$ cat config.mk
export PLATFORM = asap7
export DESIGN_NAME = simple_serializer
export DESIGN_NICKNAME = d
export VERILOG_FILES = /design/src/rtl/simple_serializer.sv
export SDC_FILE = /design/constraint.sdc
export NUM_CORES = 1
export LEC_CHECK = 0
export BUFFER_PORTS_ARGS = -buffer_cell BUFx2_ASAP7_75t_R
export CELL_PAD_IN_SITES_DETAIL_PLACEMENT = 2
export CELL_PAD_IN_SITES_GLOBAL_PLACEMENT = 2
export CORE_UTILIZATION = 36
export CORNER = TC
export DETAILED_ROUTE_END_ITERATION = 8
export HOLD_SLACK_MARGIN = 5.0
export PLACE_DENSITY = 0.93
export SYNTH_ARGS = -nofsm -noshare
export SYNTH_HDL_FRONTEND = slang
export SYNTH_SLANG_ARGS = --single-unit
$ cat constraint.sdc
# times in ps, capacitances in fF
create_clock -name clock -period 240 [get_ports clock]
set_clock_uncertainty 20 [all_clocks]
set_input_delay 12 -clock clock [delete_from_list [all_inputs] [get_ports clock]]
set_output_delay 12 -clock clock [all_outputs]
set_load 2 [all_outputs]
$ cat src/rtl/simple_serializer.sv
// ---------------------------------------------------------------------------
// simple_serializer
//
// Width-down converter between two access-enable stages. It pops one
// WIDTH-bit word from the upstream single-entry buffer and pushes it
// downstream as RATIO = WIDTH/SLICE_WIDTH consecutive SLICE_WIDTH-bit slices.
// Neither neighbour protects itself, so this block never pops an empty
// upstream stage and never pushes into a full downstream stage.
//
// Optional feature: define SIMPLE_SERIALIZER_MSB_FIRST_EN to emit the
// most-significant slice first. The default build emits the least-significant
// slice first. Handshake, timing and reset behaviour are the same either way.
//
// Ports:
//   clock                    rising-edge clock
//   resetn                   asynchronous, active-low reset
//   upstream_empty           upstream stage holds no word
//   upstream_read_enable     pop request; consumes upstream_read_data this cycle
//   upstream_read_data       upstream word, valid while upstream_empty is low
//   downstream_full          downstream stage cannot accept a slice
//   downstream_write_enable  push request to the downstream stage
//   downstream_write_data    slice currently presented downstream
//   busy                     a word is held and not yet fully emitted
// ---------------------------------------------------------------------------
module simple_serializer #(
  parameter int WIDTH       = 32,
  parameter int SLICE_WIDTH = 8
) (
  input  logic                   clock,
  input  logic                   resetn,
  input  logic                   upstream_empty,
  output logic                   upstream_read_enable,
  input  logic [WIDTH-1:0]       upstream_read_data,
  input  logic                   downstream_full,
  output logic                   downstream_write_enable,
  output logic [SLICE_WIDTH-1:0] downstream_write_data,
  output logic                   busy
);

  localparam int RATIO       = WIDTH / SLICE_WIDTH;
  localparam int INDEX_WIDTH = $clog2(RATIO);
  localparam logic [INDEX_WIDTH-1:0] LAST_INDEX = INDEX_WIDTH'(RATIO - 1);

  typedef enum logic {
    IDLE = 1'b0,
    SEND = 1'b1
  } state_t;

  state_t                   state;
  logic [WIDTH-1:0]         holding;
  logic [INDEX_WIDTH-1:0]   index;
  logic [SLICE_WIDTH-1:0]   slices [RATIO];
  logic                     last_slice;

  // Slice k of the held word in emission order. Only the ordering differs
  // between builds; the index counter always runs 0..RATIO-1.
  for (genvar k = 0; k < RATIO; k++) begin : g_slice
`ifdef SIMPLE_SERIALIZER_MSB_FIRST_EN
    assign slices[k] = holding[(RATIO-1-k)*SLICE_WIDTH +: SLICE_WIDTH];
`else
    assign slices[k] = holding[k*SLICE_WIDTH +: SLICE_WIDTH];
`endif
  end

  assign last_slice = (index == LAST_INDEX);

  // Data comes only from registered state, so there is no path from
  // upstream_read_data to the downstream outputs. Outside SEND the bus is
  // forced to zero so that a word left over in the holding register is
  // never visible.
  assign downstream_write_data = (state == SEND) ? slices[index] : '0;

  assign downstream_write_enable = (state == SEND) && !downstream_full;

  // In SEND a new word may only be popped on the cycle the final slice is
  // actually written, which lets the next word follow without a bubble.
  assign upstream_read_enable = (state == IDLE)
                                ? !upstream_empty
                                : (!downstream_full && last_slice && !upstream_empty);

  assign busy = (state == SEND);

  // Main FSM. A stalled downstream leaves holding and index untouched so the
  // presented slice stays stable until it is accepted. Reset discards any
  // partially emitted word.
  always_ff @(posedge clock or negedge resetn) begin
    if (!resetn) begin
      state   <= IDLE;
      holding <= '0;
      index   <= '0;
    end else begin
      case (state)
        IDLE: begin
          if (upstream_read_enable) begin
            holding <= upstream_read_data;
            index   <= '0;
            state   <= SEND;
          end
        end
        SEND: begin
          if (downstream_write_enable) begin
            if (!last_slice) begin
              index <= index + 1'b1;
            end else begin
              index <= '0;
              if (!upstream_empty) begin
                holding <= upstream_read_data;
              end else begin
                state <= IDLE;
              end
            end
          end
        end
        default: begin
          state <= IDLE;
          index <= '0;
        end
      endcase
    end
  end

endmodule

$ cat asap7_excerpts/config.mk
# From asap7/config.mk (excerpt)
# A value set with ?= is a default, which the design's own settings replace.
export DONT_USE_CELLS          = *x1p*_ASAP7* *xp*_ASAP7*
export DONT_USE_CELLS          += SDF* ICG*
export IO_PLACER_H             ?= M4
export IO_PLACER_V             ?= M5
export PLACE_DENSITY ?= 0.60
export MIN_ROUTING_LAYER       ?= M2
export MIN_CLK_ROUTING_LAYER   ?= M4
export MAX_ROUTING_LAYER       ?= M7
$ cat asap7_excerpts/tech.lef
# From asap7/lef/asap7_tech_1x_201209.lef (excerpt)
LAYER M1
  TYPE ROUTING ;
  DIRECTION VERTICAL ;
  PITCH 0.036 ;
  WIDTH 0.018 ;
END M1
LAYER M2
  TYPE ROUTING ;
  DIRECTION HORIZONTAL ;
  WIDTH 0.018 ;
  PITCH 0.045 0.036 ;
END M2
LAYER M3
  TYPE ROUTING ;
  DIRECTION VERTICAL ;
  PITCH 0.036 ;
  WIDTH 0.018 ;
END M3
LAYER M4
  TYPE ROUTING ;
  DIRECTION HORIZONTAL ;
  PITCH 0.048 ;
  WIDTH 0.024 ;
END M4
LAYER M5
  TYPE ROUTING ;
  DIRECTION VERTICAL ;
  PITCH 0.048 ;
  WIDTH 0.024 ;
END M5
LAYER M6
  TYPE ROUTING ;
  DIRECTION HORIZONTAL ;
  PITCH 0.064 ;
  WIDTH 0.032 ;
END M6
LAYER M7
  TYPE ROUTING ;
  DIRECTION VERTICAL ;
  PITCH 0.064 ;
  WIDTH 0.032 ;
  TYPE ROUTING ;
  DIRECTION VERTICAL ;
END M7
# From asap7/lef/asap7sc7p5t_28_R_1x_220121a.lef (excerpt)
SITE asap7sc7p5t
  CLASS CORE ;
  SIZE 0.054 BY 0.270 ;
END asap7sc7p5t
$ cat asap7_excerpts/setRC.tcl
# From asap7/setRC.tcl (excerpt)
# Resistance in kohm and capacitance in fF, per um of wire. Final timing uses extracted values instead.
set_layer_rc -layer M2 -resistance 4.62311E-02 -capacitance 1.84542E-01
set_layer_rc -layer M3 -resistance 3.63251E-02 -capacitance 1.53955E-01
set_layer_rc -layer M4 -resistance 2.03083E-02 -capacitance 1.89434E-01
set_layer_rc -layer M5 -resistance 1.93005E-02 -capacitance 1.71593E-01
set_layer_rc -layer M6 -resistance 1.18619E-02 -capacitance 1.76146E-01
set_layer_rc -layer M7 -resistance 1.25311E-02 -capacitance 1.47030E-01
set_wire_rc -signal -resistance 3.23151E-02 -capacitance 1.73323E-01
set_wire_rc -clock -resistance 5.13971E-02 -capacitance 1.44549E-01
$ cat asap7_excerpts/cells.lib
/* An excerpt, not the whole library; the values are those that the flow read. Cells: for some kinds
   of gate, the type with the most instances after synthesis of run 1. Some cells of the worst setup
   path after layout of run 1 are included. Delay tables are given for some arcs of that path, cut
   to the rows and columns near its slews and loads. Of an arc's conditions, only those that set its
   delay on the path are kept. Further tables are examples, with their first few index points only.
   Units and nominal conditions, the same in each file, are given once. Other cells, attributes and
   tables are omitted. */
/* asap7/lib/NLDM/asap7sc7p5t_AO_RVT_TT_nldm_211120.lib.gz */
library (asap7sc7p5t_AO_RVT_TT_nldm_211120) {
  delay_model : table_lookup;
  capacitive_load_unit (1,ff);
  leakage_power_unit : "1pW";
  time_unit : "1ps";
  voltage_unit : "1V";
  nom_temperature : 25;
  nom_voltage : 0.7;
  operating_conditions (PVT_0P7V_25C) {
    process : 1;
    temperature : 25;
    voltage : 0.7;
  }
  cell (AO21x2_ASAP7_75t_R) {
    area : 0.10206;
    leakage_power () {
      value : 173.034;
    }
    pin (Y) {
      direction : output;
      function : "(A1 * A2) + (B)";
      max_capacitance : 92.16;
    }
    pin (A1) {
      direction : input;
      capacitance : 0.556339;
      rise_capacitance : 0.556339;
      fall_capacitance : 0.548766;
    }
    pin (A2) {
      direction : input;
      capacitance : 0.5718;
      rise_capacitance : 0.5718;
      fall_capacitance : 0.571398;
    }
    pin (B) {
      direction : input;
      capacitance : 0.572446;
      rise_capacitance : 0.565206;
      fall_capacitance : 0.572446;
    }
  }
}
/* asap7/lib/NLDM/asap7sc7p5t_INVBUF_RVT_TT_nldm_220122.lib.gz */
library (asap7sc7p5t_INVBUF_RVT_TT_nldm_211120) {
  lu_table_template (delay_template_7x7_x1) {
    variable_1 : input_net_transition;
    variable_2 : total_output_net_capacitance;
  }
  cell (BUFx12f_ASAP7_75t_R) {
    area : 0.26244;
    pin (Y) {
      direction : output;
      function : "A";
      max_capacitance : 368.64;
      timing () {
        related_pin : "A";
        timing_sense : positive_unate;
        timing_type : combinational;
        cell_rise (delay_template_7x7_x1) {
          index_1 ("20, 40");
          index_2 ("5.76, 11.52, 23.04");
          values ( \
            "20.194, 22.7676, 27.2723", \
            "25.062, 27.7024, 32.2982" \
          );
        }
      }
    }
    pin (A) {
      direction : input;
      capacitance : 2.34288;
      rise_capacitance : 2.34288;
      fall_capacitance : 2.34141;
    }
  }
  cell (BUFx6f_ASAP7_75t_R) {
    area : 0.1458;
    pin (Y) {
      direction : output;
      function : "A";
      max_capacitance : 184.32;
      timing () {
        related_pin : "A";
        timing_sense : positive_unate;
        timing_type : combinational;
        cell_rise (delay_template_7x7_x1) {
          index_1 ("10, 20, 40");
          index_2 ("2.88, 5.76, 11.52");
          values ( \
            "16.4199, 18.8364, 23.095", \
            "19.7255, 22.1322, 26.3731", \
            "24.7103, 27.1907, 31.4782" \
          );
        }
      }
    }
    pin (A) {
      direction : input;
      capacitance : 1.20287;
      rise_capacitance : 1.20169;
      fall_capacitance : 1.20287;
    }
  }
  cell (INVx1_ASAP7_75t_R) {
    area : 0.04374;
    leakage_power () {
      value : 51.1588;
    }
    pin (Y) {
      direction : output;
      function : "!A";
      max_capacitance : 46.08;
    }
    pin (A) {
      direction : input;
      capacitance : 0.619928;
      rise_capacitance : 0.619928;
      fall_capacitance : 0.619647;
    }
  }
}
/* asap7/lib/NLDM/asap7sc7p5t_OA_RVT_TT_nldm_211120.lib.gz */
library (asap7sc7p5t_OA_RVT_TT_nldm_211120) {
  lu_table_template (delay_template_7x7_x1) {
    variable_1 : input_net_transition;
    variable_2 : total_output_net_capacitance;
  }
  power_lut_template (power_template_7x7_x1) {
    variable_1 : input_transition_time;
    variable_2 : total_output_net_capacitance;
  }
  cell (OA211x2_ASAP7_75t_R) {
    area : 0.11664;
    leakage_power () {
      value : 158.446;
    }
    pin (Y) {
      direction : output;
      function : "(A1 * B * C) + (A2 * B * C)";
      max_capacitance : 92.16;
      timing () {
        related_pin : "B";
        timing_sense : positive_unate;
        timing_type : combinational;
        when : "(A1 * A2 * C)";
        cell_fall (delay_template_7x7_x1) {
          index_1 ("10, 20, 40");
          index_2 ("1.44, 2.88");
          values ( \
            "36.8354, 40.8781", \
            "40.1358, 44.159", \
            "47.7278, 51.6978" \
          );
        }
      }
      internal_power () {
        related_pin : "C";
        when : "(!A1 * A2 * B)";
        rise_power (power_template_7x7_x1) {
          index_1 ("5, 10");
          index_2 ("1.44, 2.88, 5.76");
          values ( \
            "0.182451, 0.188444, 0.196101", \
            "0.18054, 0.186668, 0.194851" \
          );
        }
      }
    }
    pin (A1) {
      direction : input;
      capacitance : 0.488092;
      rise_capacitance : 0.483123;
      fall_capacitance : 0.488092;
    }
    pin (A2) {
      direction : input;
      capacitance : 0.516908;
      rise_capacitance : 0.516651;
      fall_capacitance : 0.516908;
    }
    pin (B) {
      direction : input;
      capacitance : 0.393812;
      rise_capacitance : 0.393812;
      fall_capacitance : 0.387549;
    }
    pin (C) {
      direction : input;
      capacitance : 0.404454;
      rise_capacitance : 0.404454;
      fall_capacitance : 0.395856;
    }
  }
}
/* asap7/lib/NLDM/asap7sc7p5t_SEQ_RVT_TT_nldm_220123.lib */
library (asap7sc7p5t_SEQ_RVT_TT_nldm_220123) {
  lu_table_template (delay_template_7x7) {
    variable_1 : input_net_transition;
    variable_2 : total_output_net_capacitance;
  }
  power_lut_template (passive_power_template_7x1) {
    variable_1 : input_transition_time;
  }
  cell (DFFASRHQNx1_ASAP7_75t_R) {
    area : 0.37908;
    leakage_power () {
      value : 288.555;
    }
    pin (QN) {
      direction : output;
      function : "IQN";
      max_capacitance : 46.08;
      timing () {
        related_pin : "CLK";
        timing_sense : non_unate;
        timing_type : rising_edge;
        cell_rise (delay_template_7x7) {
          index_1 ("20, 40, 80");
          index_2 ("0.72, 1.44, 2.88");
          values ( \
            "56.3661, 61.5683, 70.0939", \
            "61.9452, 67.1315, 75.668", \
            "69.8395, 75.034, 83.5705" \
          );
        }
      }
    }
    pin (CLK) {
      direction : input;
      capacitance : 0.462899;
      rise_capacitance : 0.462899;
      fall_capacitance : 0.461096;
      internal_power () {
        when : "(!D * !RESETN * !SETN * !QN)";
        rise_power (passive_power_template_7x1) {
          index_1 ("5, 10");
          values ( \
            "0.267014, 0.264108" \
          );
        }
      }
    }
    pin (D) {
      direction : input;
      capacitance : 0.561679;
      rise_capacitance : 0.561679;
      fall_capacitance : 0.558755;
    }
    pin (RESETN) {
      direction : input;
      capacitance : 0.73979;
      rise_capacitance : 0.73979;
      fall_capacitance : 0.737324;
    }
    pin (SETN) {
      direction : input;
      capacitance : 1.07945;
      rise_capacitance : 1.07724;
      fall_capacitance : 1.07945;
    }
    ff (IQN,IQNN) {
      clear : "!SETN";
      clocked_on : "CLK";
      next_state : "!D";
      preset : "!RESETN";
    }
  }
}
/* asap7/lib/NLDM/asap7sc7p5t_SIMPLE_RVT_TT_nldm_211120.lib.gz */
library (asap7sc7p5t_SIMPLE_RVT_TT_nldm_211120) {
  lu_table_template (delay_template_7x7_x1) {
    variable_1 : input_net_transition;
    variable_2 : total_output_net_capacitance;
  }
  cell (NAND2x1_ASAP7_75t_R) {
    area : 0.08748;
    leakage_power () {
      value : 91.2355;
    }
    pin (Y) {
      direction : output;
      function : "(!A) + (!B)";
      max_capacitance : 46.08;
      timing () {
        related_pin : "B";
        timing_sense : negative_unate;
        timing_type : combinational;
        cell_fall (delay_template_7x7_x1) {
          index_1 ("10, 20");
          index_2 ("0.72, 1.44");
          values ( \
            "8.14373, 10.2745", \
            "10.2158, 13.1088" \
          );
        }
      }
    }
    pin (A) {
      direction : input;
      capacitance : 0.990183;
      rise_capacitance : 0.990183;
      fall_capacitance : 0.953971;
    }
    pin (B) {
      direction : input;
      capacitance : 0.990331;
      rise_capacitance : 0.988843;
      fall_capacitance : 0.990331;
    }
  }
}
### Use of the excerpt's cells after synthesis of run 1

Instances and area:

| cell | count | area of all instances (sq um) |
|---|---|---|
| OA211x2 | 48 | 5.599 |
| INVx1 | 37 | 1.618 |
| DFFASRHQNx1 | 35 | 13.268 |
| AO21x2 | 28 | 2.858 |
| NAND2x1 | 17 | 1.487 |
| BUFx6f | 5 | 0.729 |
| types not in the excerpt (13) | 38 | 3.630 |
| total | 208 | 29.189 |

### Cell delays on the worst setup path of the routed design of run 1

Loads are pin plus wire capacitance. Wire resistance can move a delay away from a plain table lookup.

| start of the path | value |
|---|---|
| path type | register -> output |
| clock arrival at the launching flip-flop | 52.5 ps |

Arcs:

| cell | arc | edges | wire delay to the input (ps) | input transition (ps) | load (fF) | arc delay (ps) |
|---|---|---|---|---|---|---|
| DFFASRHQNx1 | CLK->QN | rise->rise | 0.0 | 34.3 | 1.46 | 65.6 |
| BUFx6f | A->Y | rise->rise | 0.1 | 26.4 | 10.02 | 26.2 |
| BUFx12f | A->Y | rise->rise | 1.4 | 20.9 | 10.18 | 21.7 |
| NAND2x1 | B->Y | rise->fall | 2.1 | 15.3 | 1.14 | 10.7 |
| OA211x2 | B->Y | fall->fall | 0.2 | 14.1 | 1.43 | 38.1 |
| OA21x2 | A1->Y | fall->fall | 0.3 | 15.4 | 0.84 | 25.0 |
| BUFx3 | A->Y | fall->fall | 0.1 | 9.1 | 2.13 | 19.0 |

| end of the path | value |
|---|---|
| data arrival time | 263.1 ps |
| required time | 208.0 ps |
| path slack | -55.1 ps |

==> reports/metrics.cfg, run 1 <==
[status]
outcome=finished, violations left
violations=negative setup slack

[clock_tree]
cts_made_buffers=5
cts_tree=built
cts_max_path_buffers=2
htreeDepth=2
cts-root-buf=BUFx2
clk_pin_slew_worst_paths_ps=34
worstSkewPairLatency_ps=53
clock-sinks=35

[floorplanning]
core_area_um2=79.87
die_area_um2=121.1
die_w_um=11.00
initial_core_util=0.3655
die_y_um=11.00
std_cell_rows=33
pin_count=47

[synthesis]
syn_avg_cell_area_um2=0.1403
synth_area_um2=29.19
synth_warnings=1
synthTopCellsByArea=DFFASRHQNx1 45%, OA211x2 19%, AO21x2 9.8%, INVx1 5.5%, NAND2x1 5.1%
ys_seq_area_frac=0.4545
synth-seq-cells=35
synth_top_cell_by_area=DFFASRHQNx1
synth.top_cell.area_share=0.4545
synth_most_common_cell=OA211x2
synthArstFlopShare=1.000
synth_cell_types=19
syn_inst=208
synth_common_cells=48 x OA211x2, 37 x INVx1, 35 x DFFASRHQNx1
synth_flop_cell=DFFASRHQNx1

[finish]
instances_no_fill=450
layout-area-overhead-vs-synth_pct=57.84
design_area_um2=46.07
layout-drive-gt1-share=0.6667
nets=420
n_fill_cell=584
n_antenna_cell=0

[timing]
finalHoldViolCount=0
min_period_over_period=1.230
worst_slew_pin_slew_ps=164.0
post-route-min-period_ps=295.1
fmax_mhz=3389
hold_slack_ps=5.463
slew_viol_final=0
slew_headroom=0.4875
finalSetupViolCount=43
worst_slack_ps=-55.11
rsz0062_at_grt=true

[detailed_routing]
dr_wl_m4_um=82
wl_m2_um=416
wirelength_um=1171
drc=0
routed_via_density=6.673
num_vias=3003
drtPass1Iterations=4
wl_m3_um=644
first_iter_violations=64
ant_nets=0
wl_per_cell_um=2.602

[critical_path]
r2r_slack_ps=-26
worstSetupEndpointType=primary output
start_kind=flip-flop
crit_fanout=8
slowest_stage=DFFASRHQNx1
reg2reg_depth=7
slowest_delay_ps=66
cp.required_ps=208
critPathCapture=downstream_write_data[1]
crit_type=flip-flop to primary output
reg2reg_to=holding[15]$_DFFE_PN0P_
cp-startpoint=index[1]$_DFFE_PN0P_
worstPathCellList=BUFx6f -> BUFx12f -> NAND2x1 -> OA211x2 -> OA21x2 -> BUFx3
arrival_ps=263
timing.rr.start=index[1]$_DFFE_PN0P_

[global_routing]
grt_pass1_vias=2918
grt_use_total=0.1172
grt_max_degree=36
grt.overflow.total=0
grt_pass1_wl_um=1732

[power_and_ir_drop]
powerDensity_mw_per_mm2=26050
vdd_drop_max_uv=6961
finalPower_w=0.001200
power_leakage_nw=39.92

[placement]
place_inst=346
gp_congestion=0.5666
dp_hpwl_um=554.1
portBuffers=46
place_area_um2=35.40

[job]
cap_violations=0

[worst_hold_path]
hold_class=primary input to flip-flop

-- worst max-delay path: cells and delay by family (launching register included) --
| family | cells | cell delay [ps] |
|---|---|---|
| AO/OA/AOI/OAI | 2 | 63 |
| flip-flops | 1 | 66 |
| buffers and inverters | 3 | 67 |
| AND/OR/NAND/NOR | 1 | 11 |
-- worst min path at each step --
stage,start,end,cells past startpoint
floorplan,resetn,busy$_DFF_PN0_,0
global placement,upstream_empty,busy$_DFF_PN0_,2
detailed placement,upstream_empty,busy$_DFF_PN0_,2
CTS,upstream_read_data[14],holding[14]$_DFFE_PN0P_,4
global route,downstream_full,index[0]$_DFFE_PN0P_,5
finish,upstream_read_data[21],holding[21]$_DFFE_PN0P_,6
-- flip-flops by register name, summed over array words and instances (netlist names) --
name,cells
index,2
holding,32
busy,1
-- layer usage --
layer  up-vias  global-route usage  part of all wire
M1        1025                   -                 -
M2        1754              0.2431              0.36
M3         186              0.2679              0.55
M4          38             0.03040             0.070
M5           0             0.02232             0.024
M6           0                   0                 0
M7           -                   0                 0
-- stage by stage --
| step | TNS (ps) | setup WS (ps) | util |
|---|---|---|---|
| floorplan | 0 | 13.87 | - |
| global placement | -143.1 | -12.70 | 0.4432 |
| detailed placement | -241.5 | -15.45 | 0.4432 |
| CTS | -845.8 | -48.39 | 0.5608 |
| global route | -1320 | -60.43 | 0.5769 |
| finish | -1192 | -55.11 | 0.5769 |
-- placed cells by master, fill, tap and decap left out --
master / count
INVx6: 1
AO21x1: 4
INVx4: 1
OR2x2: 1
OA211x2: 48
DFFASRHQNx1: 35
BUFx10: 1
BUFx8: 1
OAI21x1: 2
NOR3x2: 1
BUFx4f: 2
BUFx2: 115
INVx3: 2
OA21x2: 10
BUFx6f: 16
AO21x2: 28
INVx1: 34
NAND2x1: 15
BUFx12f: 8
TIEHIx1: 35
BUFx3: 15
AOI21x1: 1
BUFx4: 2
NAND2x2: 2
OR3x1: 2
NOR2x2: 1
AND2x2: 1
-- layout make-up --
class	count	area [um2]	share of cell area
tie cells	35	1.531	0.03323
well taps	66	1.925	0.04177
inverters	37	1.750	0.03797
repair buffers	153	14.20	0.3082
repair inverters	1	0.08748	0.001899
multi-input cells	116	12.57	0.2728
clock buffers	7	0.7436	0.01614
flip-flops and latches	35	13.27	0.2880
-- timing repair --
action                                  4_1_cts  5_1_grt
cloned                                       10        1
setup buffers                                11        3
resized for setup                            51       14
hold buffers                                 67        6
endpoints found under the hold margin        70        6
pin swaps                                    10       11
endpoints found under the setup margin       39       45
-- where the power goes --
| part | total [W] | internal [W] | switching [W] |
|---|---|---|---|
| Combinational | 0.000754 | 0.000428 | 0.000326 |
| Clock | 0.000114 | 0.0000526 | 0.0000609 |
| Sequential | 0.000333 | 0.000278 | 0.0000547 |
| Total | 0.00120 | 0.000759 | 0.000441 |
-- cells by family after synthesis --
kind of cell / after synthesis / share of synthesized area
buf+inv: 56 / 0.1194
simple gates: 23 / 0.07592
compound gates: 93 / 0.3487
other cells: 1 / 0.001499
flops: 35 / 0.4545
No activity file was read; power rests on OpenSTA's default activity.
==> run 2, diff against run 1 <==
--- a/config.mk
+++ b/config.mk
@@ -8,11 +8,12 @@
 export BUFFER_PORTS_ARGS = -buffer_cell BUFx2_ASAP7_75t_R
 export CELL_PAD_IN_SITES_DETAIL_PLACEMENT = 2
 export CELL_PAD_IN_SITES_GLOBAL_PLACEMENT = 2
-export CORE_UTILIZATION = 36
+export CORE_UTILIZATION = 37
 export CORNER = TC
+export CTS_BUF_LIST = BUFx4_ASAP7_75t_R
 export DETAILED_ROUTE_END_ITERATION = 8
 export HOLD_SLACK_MARGIN = 5.0
-export PLACE_DENSITY = 0.93
+export PLACE_DENSITY = 0.95
 export SYNTH_ARGS = -nofsm -noshare
 export SYNTH_HDL_FRONTEND = slang
 export SYNTH_SLANG_ARGS = --single-unit
==> run 2 against run 1 <==
Net effect:
- the run still ends with negative setup slack unresolved
- final area down 4.5%
- first-iteration DRC count rose by 14%
- combinational power is 6.4% lower
==> reports/metrics.cfg, run 2 (synthesis gave the netlist of run 1 again) <==
[status]
outcome=finished, violations left
violations=negative setup slack

[clock_tree]
clk_pin_slew_worst_paths_ps=22  ; -12 ps
clock-sinks=35  ; unchanged
cts_tree=built
htreeDepth=2  ; unchanged
cts-root-buf=BUFx4
cts_max_path_buffers=2  ; unchanged
cts_made_buffers=5  ; unchanged
worstSkewPairLatency_ps=55  ; +2 ps

[floorplanning]
pin_count=47  ; unchanged
std_cell_rows=32  ; -3.0%
initial_core_util=0.3838  ; +0.01836
core_area_um2=76.05  ; -4.8%
die_area_um2=118.4  ; -2.2%
die_y_um=10.88  ; -1.1%
die_w_um=10.88  ; -1.1%

[timing]
worst_slack_ps=-49.41  ; +5.701 ps
finalSetupViolCount=43  ; unchanged
fmax_mhz=3455  ; +2.0%
slew_viol_final=0  ; unchanged
min_period_over_period=1.206  ; -0.02375
slew_headroom=0.5045  ; +0.01700
fin_tns_setup_ps=-1330  ; -138.5 ps
rsz0062_at_grt=true
post-route-min-period_ps=289.4  ; -5.701 ps
worst_slew_pin_slew_ps=158.6  ; -5.440 ps
finalHoldViolCount=0  ; unchanged

[critical_path]
slowest_stage=DFFASRHQNx1
path_buf_inv=3  ; unchanged
arrival_ps=257  ; -6 ps
crit_type=flip-flop to primary output
crit_fanout=7  ; -1
slowest_delay_ps=61  ; -4 ps
crit_top_cell=BUFx6f
worstPathCellList=BUFx6f -> BUFx12f -> NAND2x1 -> OA211x2 -> OA21x2 -> BUFx6f
cp.required_ps=208  ; about the same
worstSetupEndpointType=primary output
start_kind=flip-flop
cpLargestDelayFamily=buffers and inverters

[finish]
layout-area-overhead-vs-synth_pct=50.70
n_antenna_cell=0  ; unchanged
final_common_cell=BUFx2
regMostFlops=holding
design_area_um2=43.99  ; -4.5%
largest_reg_flops=32  ; unchanged
nets=406  ; -3.3%
layout-drive-gt1-share=0.6496  ; -0.01707
layout_common_cells=106 x BUFx2, 48 x OA211x2, 35 x DFFASRHQNx1, 35 x TIEHIx1, 34 x INVx1

[worst_hold_path]
hold_class=primary input to asynchronous set/reset pin

[global_routing]
grt_use_total=0.1083  ; -0.008956
gr-usage-m3=0.2492  ; -0.01867
grt_pass1_vias=2876  ; -1.4%
grt_max_degree=36  ; unchanged
grtUsagem2=0.2197  ; -0.02342
grt.overflow.total=0  ; unchanged
top_usage_layer=M3
grt_pass1_wl_um=1603  ; -7.4%
use_m4=0.02374  ; -0.006665

[detailed_routing]
num_vias=2814  ; -6.3%
wl_m3_um=573  ; -11%
dr_wl_m4_um=76  ; -7.3%
wl_m2_um=362  ; -13%
ant_nets=0  ; unchanged
drc=0  ; unchanged
wl_per_cell_um=2.402  ; -7.7%
routed_via_density=6.469  ; -3.1%
drtPass1Iterations=4  ; unchanged
first_iter_violations=73  ; +14%
wirelength_um=1045  ; -11%

[placement]
portBuffers=46  ; unchanged
gp_congestion=0.5571  ; -1.7%
place_area_um2=35.52  ; +0.33%
dp_hpwl_um=556.2  ; +0.38%

[power_and_ir_drop]
power_leakage_nw=35.86  ; -10%
powerDensity_mw_per_mm2=26030  ; about the same
vdd_drop_max_uv=4679  ; -33%

[job]
cap_violations=0  ; unchanged

==> run 2: cell types whose count changed in the layout (fill, tap and decap cells not counted), sizes merged <==
cell  previous run  this run
INV             38        39
BUF            160       146
==> run 2: timing repair <==
| action | CTS | global route |
|---|---|---|
| endpoints found under the setup margin | 42 | 44 |
| hold buffers | 68 | 2 |
| resized for setup | 33 | 7 |
| setup buffers | 5 | 4 |
| pin swaps | 1 | 0 |
| gates cloned | 3 | 0 |
| hold endpoints to repair | 70 | 2 |
==> run 2: layout make-up <==
type	count	area (um2)
fillers	539	32.06
well taps	64	1.866
inverters	37	1.691
repair buffers	140	12.42
multi-input cells	116	12.45
tie cells	35	1.531
clock buffers	6	0.6124
clock inverters	2	0.1458
flip-flops and latches	35	13.27
==> run 2: tightest hold or removal path, cell delays in order <==
cell,delay (ps)
BUFx2,13
BUFx2,15
BUFx2,16
BUFx2,66
==> run 2: layer usage <==
metal,share of wire,vias up
M1,-,998
M5,0.031,0
M6,0,0
M7,0,-
M4,0.073,39
M2,0.35,1598
M3,0.55,179
==> run 2: power breakdown <==
group	switching [W]	internal [W]
registers	0.0000503	0.000279
logic	0.000305	0.000401
clock network	0.0000617	0.0000484
==> run 2: path summary, 6_finish.rpt <==
| path | startpoint | cells past startpoint | endpoint | slack [ps] |
|---|---|---|---|---|
| max | index[1]$_DFFE_PN0P_ | 6 | downstream_write_data[3] | -49 |
| min | resetn | 4 | holding[22]$_DFFE_PN0P_ | 5 |
| max in group asynchronous | resetn | 4 | holding[0]$_DFFE_PN0P_ | 158 |
| max reg2reg | index[1]$_DFFE_PN0P_ | 8 | holding[28]$_DFFE_PN0P_ | -41 |
| min reg2reg | holding[21]$_DFFE_PN0P_ | 1 | holding[21]$_DFFE_PN0P_ | 43 |
| min in group clock | upstream_read_data[13] | 4 | holding[13]$_DFFE_PN0P_ | 7 |
==> run 2: metrics by stage <==
step | setup WS, ps | hold WS [ps] | std cells | total power, W | util
detailed placement | -12.69 | 7.694 | 346 | 0.0008604 | 0.4670
global placement | -11.84 | 7.235 | 346 | 0.0008487 | 0.4670
CTS | -49.75 | 5.299 | 430 | 0.001079 | 0.5673
global route | -57.06 | 5.784 | 435 | 0.001179 | 0.5784
floorplan | 13.87 | -29.16 | 242 | 0.0007492 | -
finish | -49.41 | 4.612 | 435 | 0.001145 | 0.5784
==> run 3, diff against run 2 <==
--- a/config.mk
+++ b/config.mk
@@ -17,3 +17,4 @@
 export SYNTH_ARGS = -nofsm -noshare
 export SYNTH_HDL_FRONTEND = slang
 export SYNTH_SLANG_ARGS = --single-unit
+export TNS_END_PERCENT = 5
==> run 3 against run 2 <==
Net effect:
- the flow still finishes with violations (negative setup slack)
- maximum frequency is 1.4% lower
- sequential share of layout area grew 0.44 points
- sequential cell count unchanged
- final area shrank 1.4%
==> reports/metrics.cfg, run 3 (synthesis gave the netlist of run 1 again) <==
[detailed_routing]
top_layer=M5
first_iter_violations=84  ; +15%
ant_nets=0  ; unchanged
wl_m3_um=583  ; +1.7%
dr_wl_m4_um=76  ; unchanged
wirelength_um=1034  ; -1.1%
routed_via_density=6.327  ; -2.2%
drtPass1Iterations=4  ; unchanged
wl_per_cell_um=2.399  ; -0.13%
wl_m2_um=338  ; -6.6%
num_vias=2727  ; -3.1%
drc=0  ; unchanged

[finish]
nets=402  ; -0.99%
final_common_cell=BUFx2
n_fill_cell=552  ; +2.4%
ff_latch_area_um2=13.27  ; unchanged
multi_input_area_um2=12.57  ; +0.94%
layout-area-overhead-vs-synth_pct=48.55
layout-drive-gt1-share=0.6485  ; -0.001094
instances_no_fill=431  ; -0.92%
design_area_um2=43.36  ; -1.4%
largest_reg_flops=32  ; unchanged
layout_common_cells=108 x BUFx2, 48 x OA211x2, 35 x INVx1, 35 x DFFASRHQNx1, 35 x TIEHIx1
regMostFlops=holding
n_antenna_cell=0  ; unchanged

[critical_path]
start_kind=flip-flop
cp.required_ps=208  ; about the same
crit_type=flip-flop to primary output
r2r_slack_ps=-11  ; +30 ps
reg2reg_to=holding[4]$_DFFE_PN0P_
cp-startpoint=index[1]$_DFFE_PN0P_
worstSetupEndpointType=primary output
critPathCapture=downstream_write_data[3]
arrival_ps=262  ; +4 ps
timing.rr.start=index[0]$_DFFE_PN0P_
reg2reg_depth=6  ; -2
crit_fanout=6  ; -1

[job]
cap_violations=0  ; unchanged

[power_and_ir_drop]
power_frac_comb=0.604  ; -0.012
pwr-share-seq=0.298  ; +0.011
power.share.switching=0.3689  ; +0.004913
powerDensity_mw_per_mm2=25630  ; -1.5%
vdd_drop_max_uv=5151  ; +10%
p_sw_w=0.0004100  ; -1.6%
intPower_w=0.0007014  ; -3.7%
power_leakage_nw=34.45  ; -3.9%
power.share.clock=0.098  ; +0.002

[floorplanning]
std_cell_rows=32  ; unchanged
die_w_um=10.88  ; unchanged
die_y_um=10.88  ; unchanged
die_area_um2=118.4  ; unchanged
initial_core_util=0.3838  ; unchanged
core_area_um2=76.05  ; unchanged
pin_count=47  ; unchanged

[timing]
post-route-min-period_ps=293.5  ; +4.125 ps
worst_slew_pin_slew_ps=165.4  ; +6.791 ps
finalHoldViolCount=0  ; unchanged
slew_viol_final=0  ; unchanged
slew_headroom=0.4832  ; -0.02122
min_period_over_period=1.223  ; +0.01719
rsz0062_at_grt=true
finalSetupViolCount=27  ; -37%
fmax_mhz=3407  ; -1.4%
worst_slack_ps=-53.54  ; -4.125 ps

[placement]
gp_congestion=0.5571  ; unchanged
place_inst=346  ; unchanged
dp_hpwl_um=556.2  ; unchanged
place_area_um2=35.52  ; unchanged
portBuffers=46  ; unchanged

[clock_tree]
cts_tree=built
clock-sinks=35  ; unchanged
clk_pin_slew_worst_paths_ps=23  ; about the same
cts_max_path_buffers=2  ; unchanged
cts-root-buf=BUFx4
cts_made_buffers=5  ; unchanged
htreeDepth=2  ; unchanged
worstSkewPairLatency_ps=56  ; about the same

[global_routing]
grt_max_degree=36  ; unchanged
grt_pass1_wl_um=1609  ; +0.37%
grt_pass1_vias=2794  ; -2.9%
grt.overflow.total=0  ; unchanged
grt_use_total=0.1104  ; +0.002062

[worst_hold_path]
hold_class=primary input to asynchronous set/reset pin

[status]
outcome=finished, violations left
violations=negative setup slack

## run 3: cell types whose count changed in the layout (fill, tap and decap cells not counted), sizes merged
cell	delta
BUF	-4
## run 3: metal layers
layer | GRT usage | vias up
M1 | - | 991
M7 | 0 | -
M5 | 0.03333 | 0
M4 | 0.03076 | 33
M3 | 0.2582 | 171
M6 | 0 | 0
M2 | 0.2079 | 1532
## run 3: final cells by class
type / count / area share
inverters: 37 / 0.03800
repair buffers: 136 / 0.2703
clock inverters: 2 / 0.003362
well taps: 64 / 0.04304
clock buffers: 6 / 0.01412
multi-input cells: 116 / 0.2898
tie cells: 35 / 0.03531
flip-flops and latches: 35 / 0.3060
## run 3: what timing repair did
action,CTS,global route
hold buffers,68,3
endpoints found under the hold margin,70,3
setup buffers,3,0
resized for setup,27,6
cloned,3,0
pin swaps,10,27
setup endpoints to repair,42,42
## run 3: worst max-delay path: stages, from the launching register on
cell         delay (ps)
DFFASRHQNx1          61
BUFx6f               28
BUFx12f              22
NAND2x2               9
OA211x2              38
OA21x2               26
BUFx6f               17
## run 3: worst min path at each step
stage                                 startpoint                 endpoint  slack, ps
final                                     resetn  holding[22]$_DFFE_PN0P_          6
after global routing             downstream_full     index[0]$_DFFE_PN0P_          5
after detailed placement          upstream_empty           busy$_DFF_PN0_          8
after CTS                 upstream_read_data[13]  holding[13]$_DFFE_PN0P_          5
after global placement            upstream_empty           busy$_DFF_PN0_          7
after floorplan                           resetn           busy$_DFF_PN0_        -29
## run 3: metrics by stage
step	hold WS (ps)	total power, W	util	setup TNS (ps)	setup WS, ps
final	5.764	0.001111	0.5702	-594.2	-53.54
after global routing	5.436	0.001146	0.5702	-782.7	-58.92
after CTS	5.299	0.001065	0.5631	-458.9	-49.75
after detailed placement	7.694	0.0008604	0.4670	-154.5	-12.69
after global placement	7.235	0.0008487	0.4670	-86.57	-11.84
after floorplan	-29.16	0.0007492	-	0	13.87
## run 3: power by group through the flow
stage                     combinational, W  sequential, W  clock (W)
after floorplan                   0.000426       0.000323          0
after global placement            0.000515       0.000334          0
after detailed placement          0.000524       0.000337          0
after CTS                         0.000629       0.000326   0.000109
after global routing              0.000695       0.000336   0.000116
final                             0.000671       0.000331   0.000109
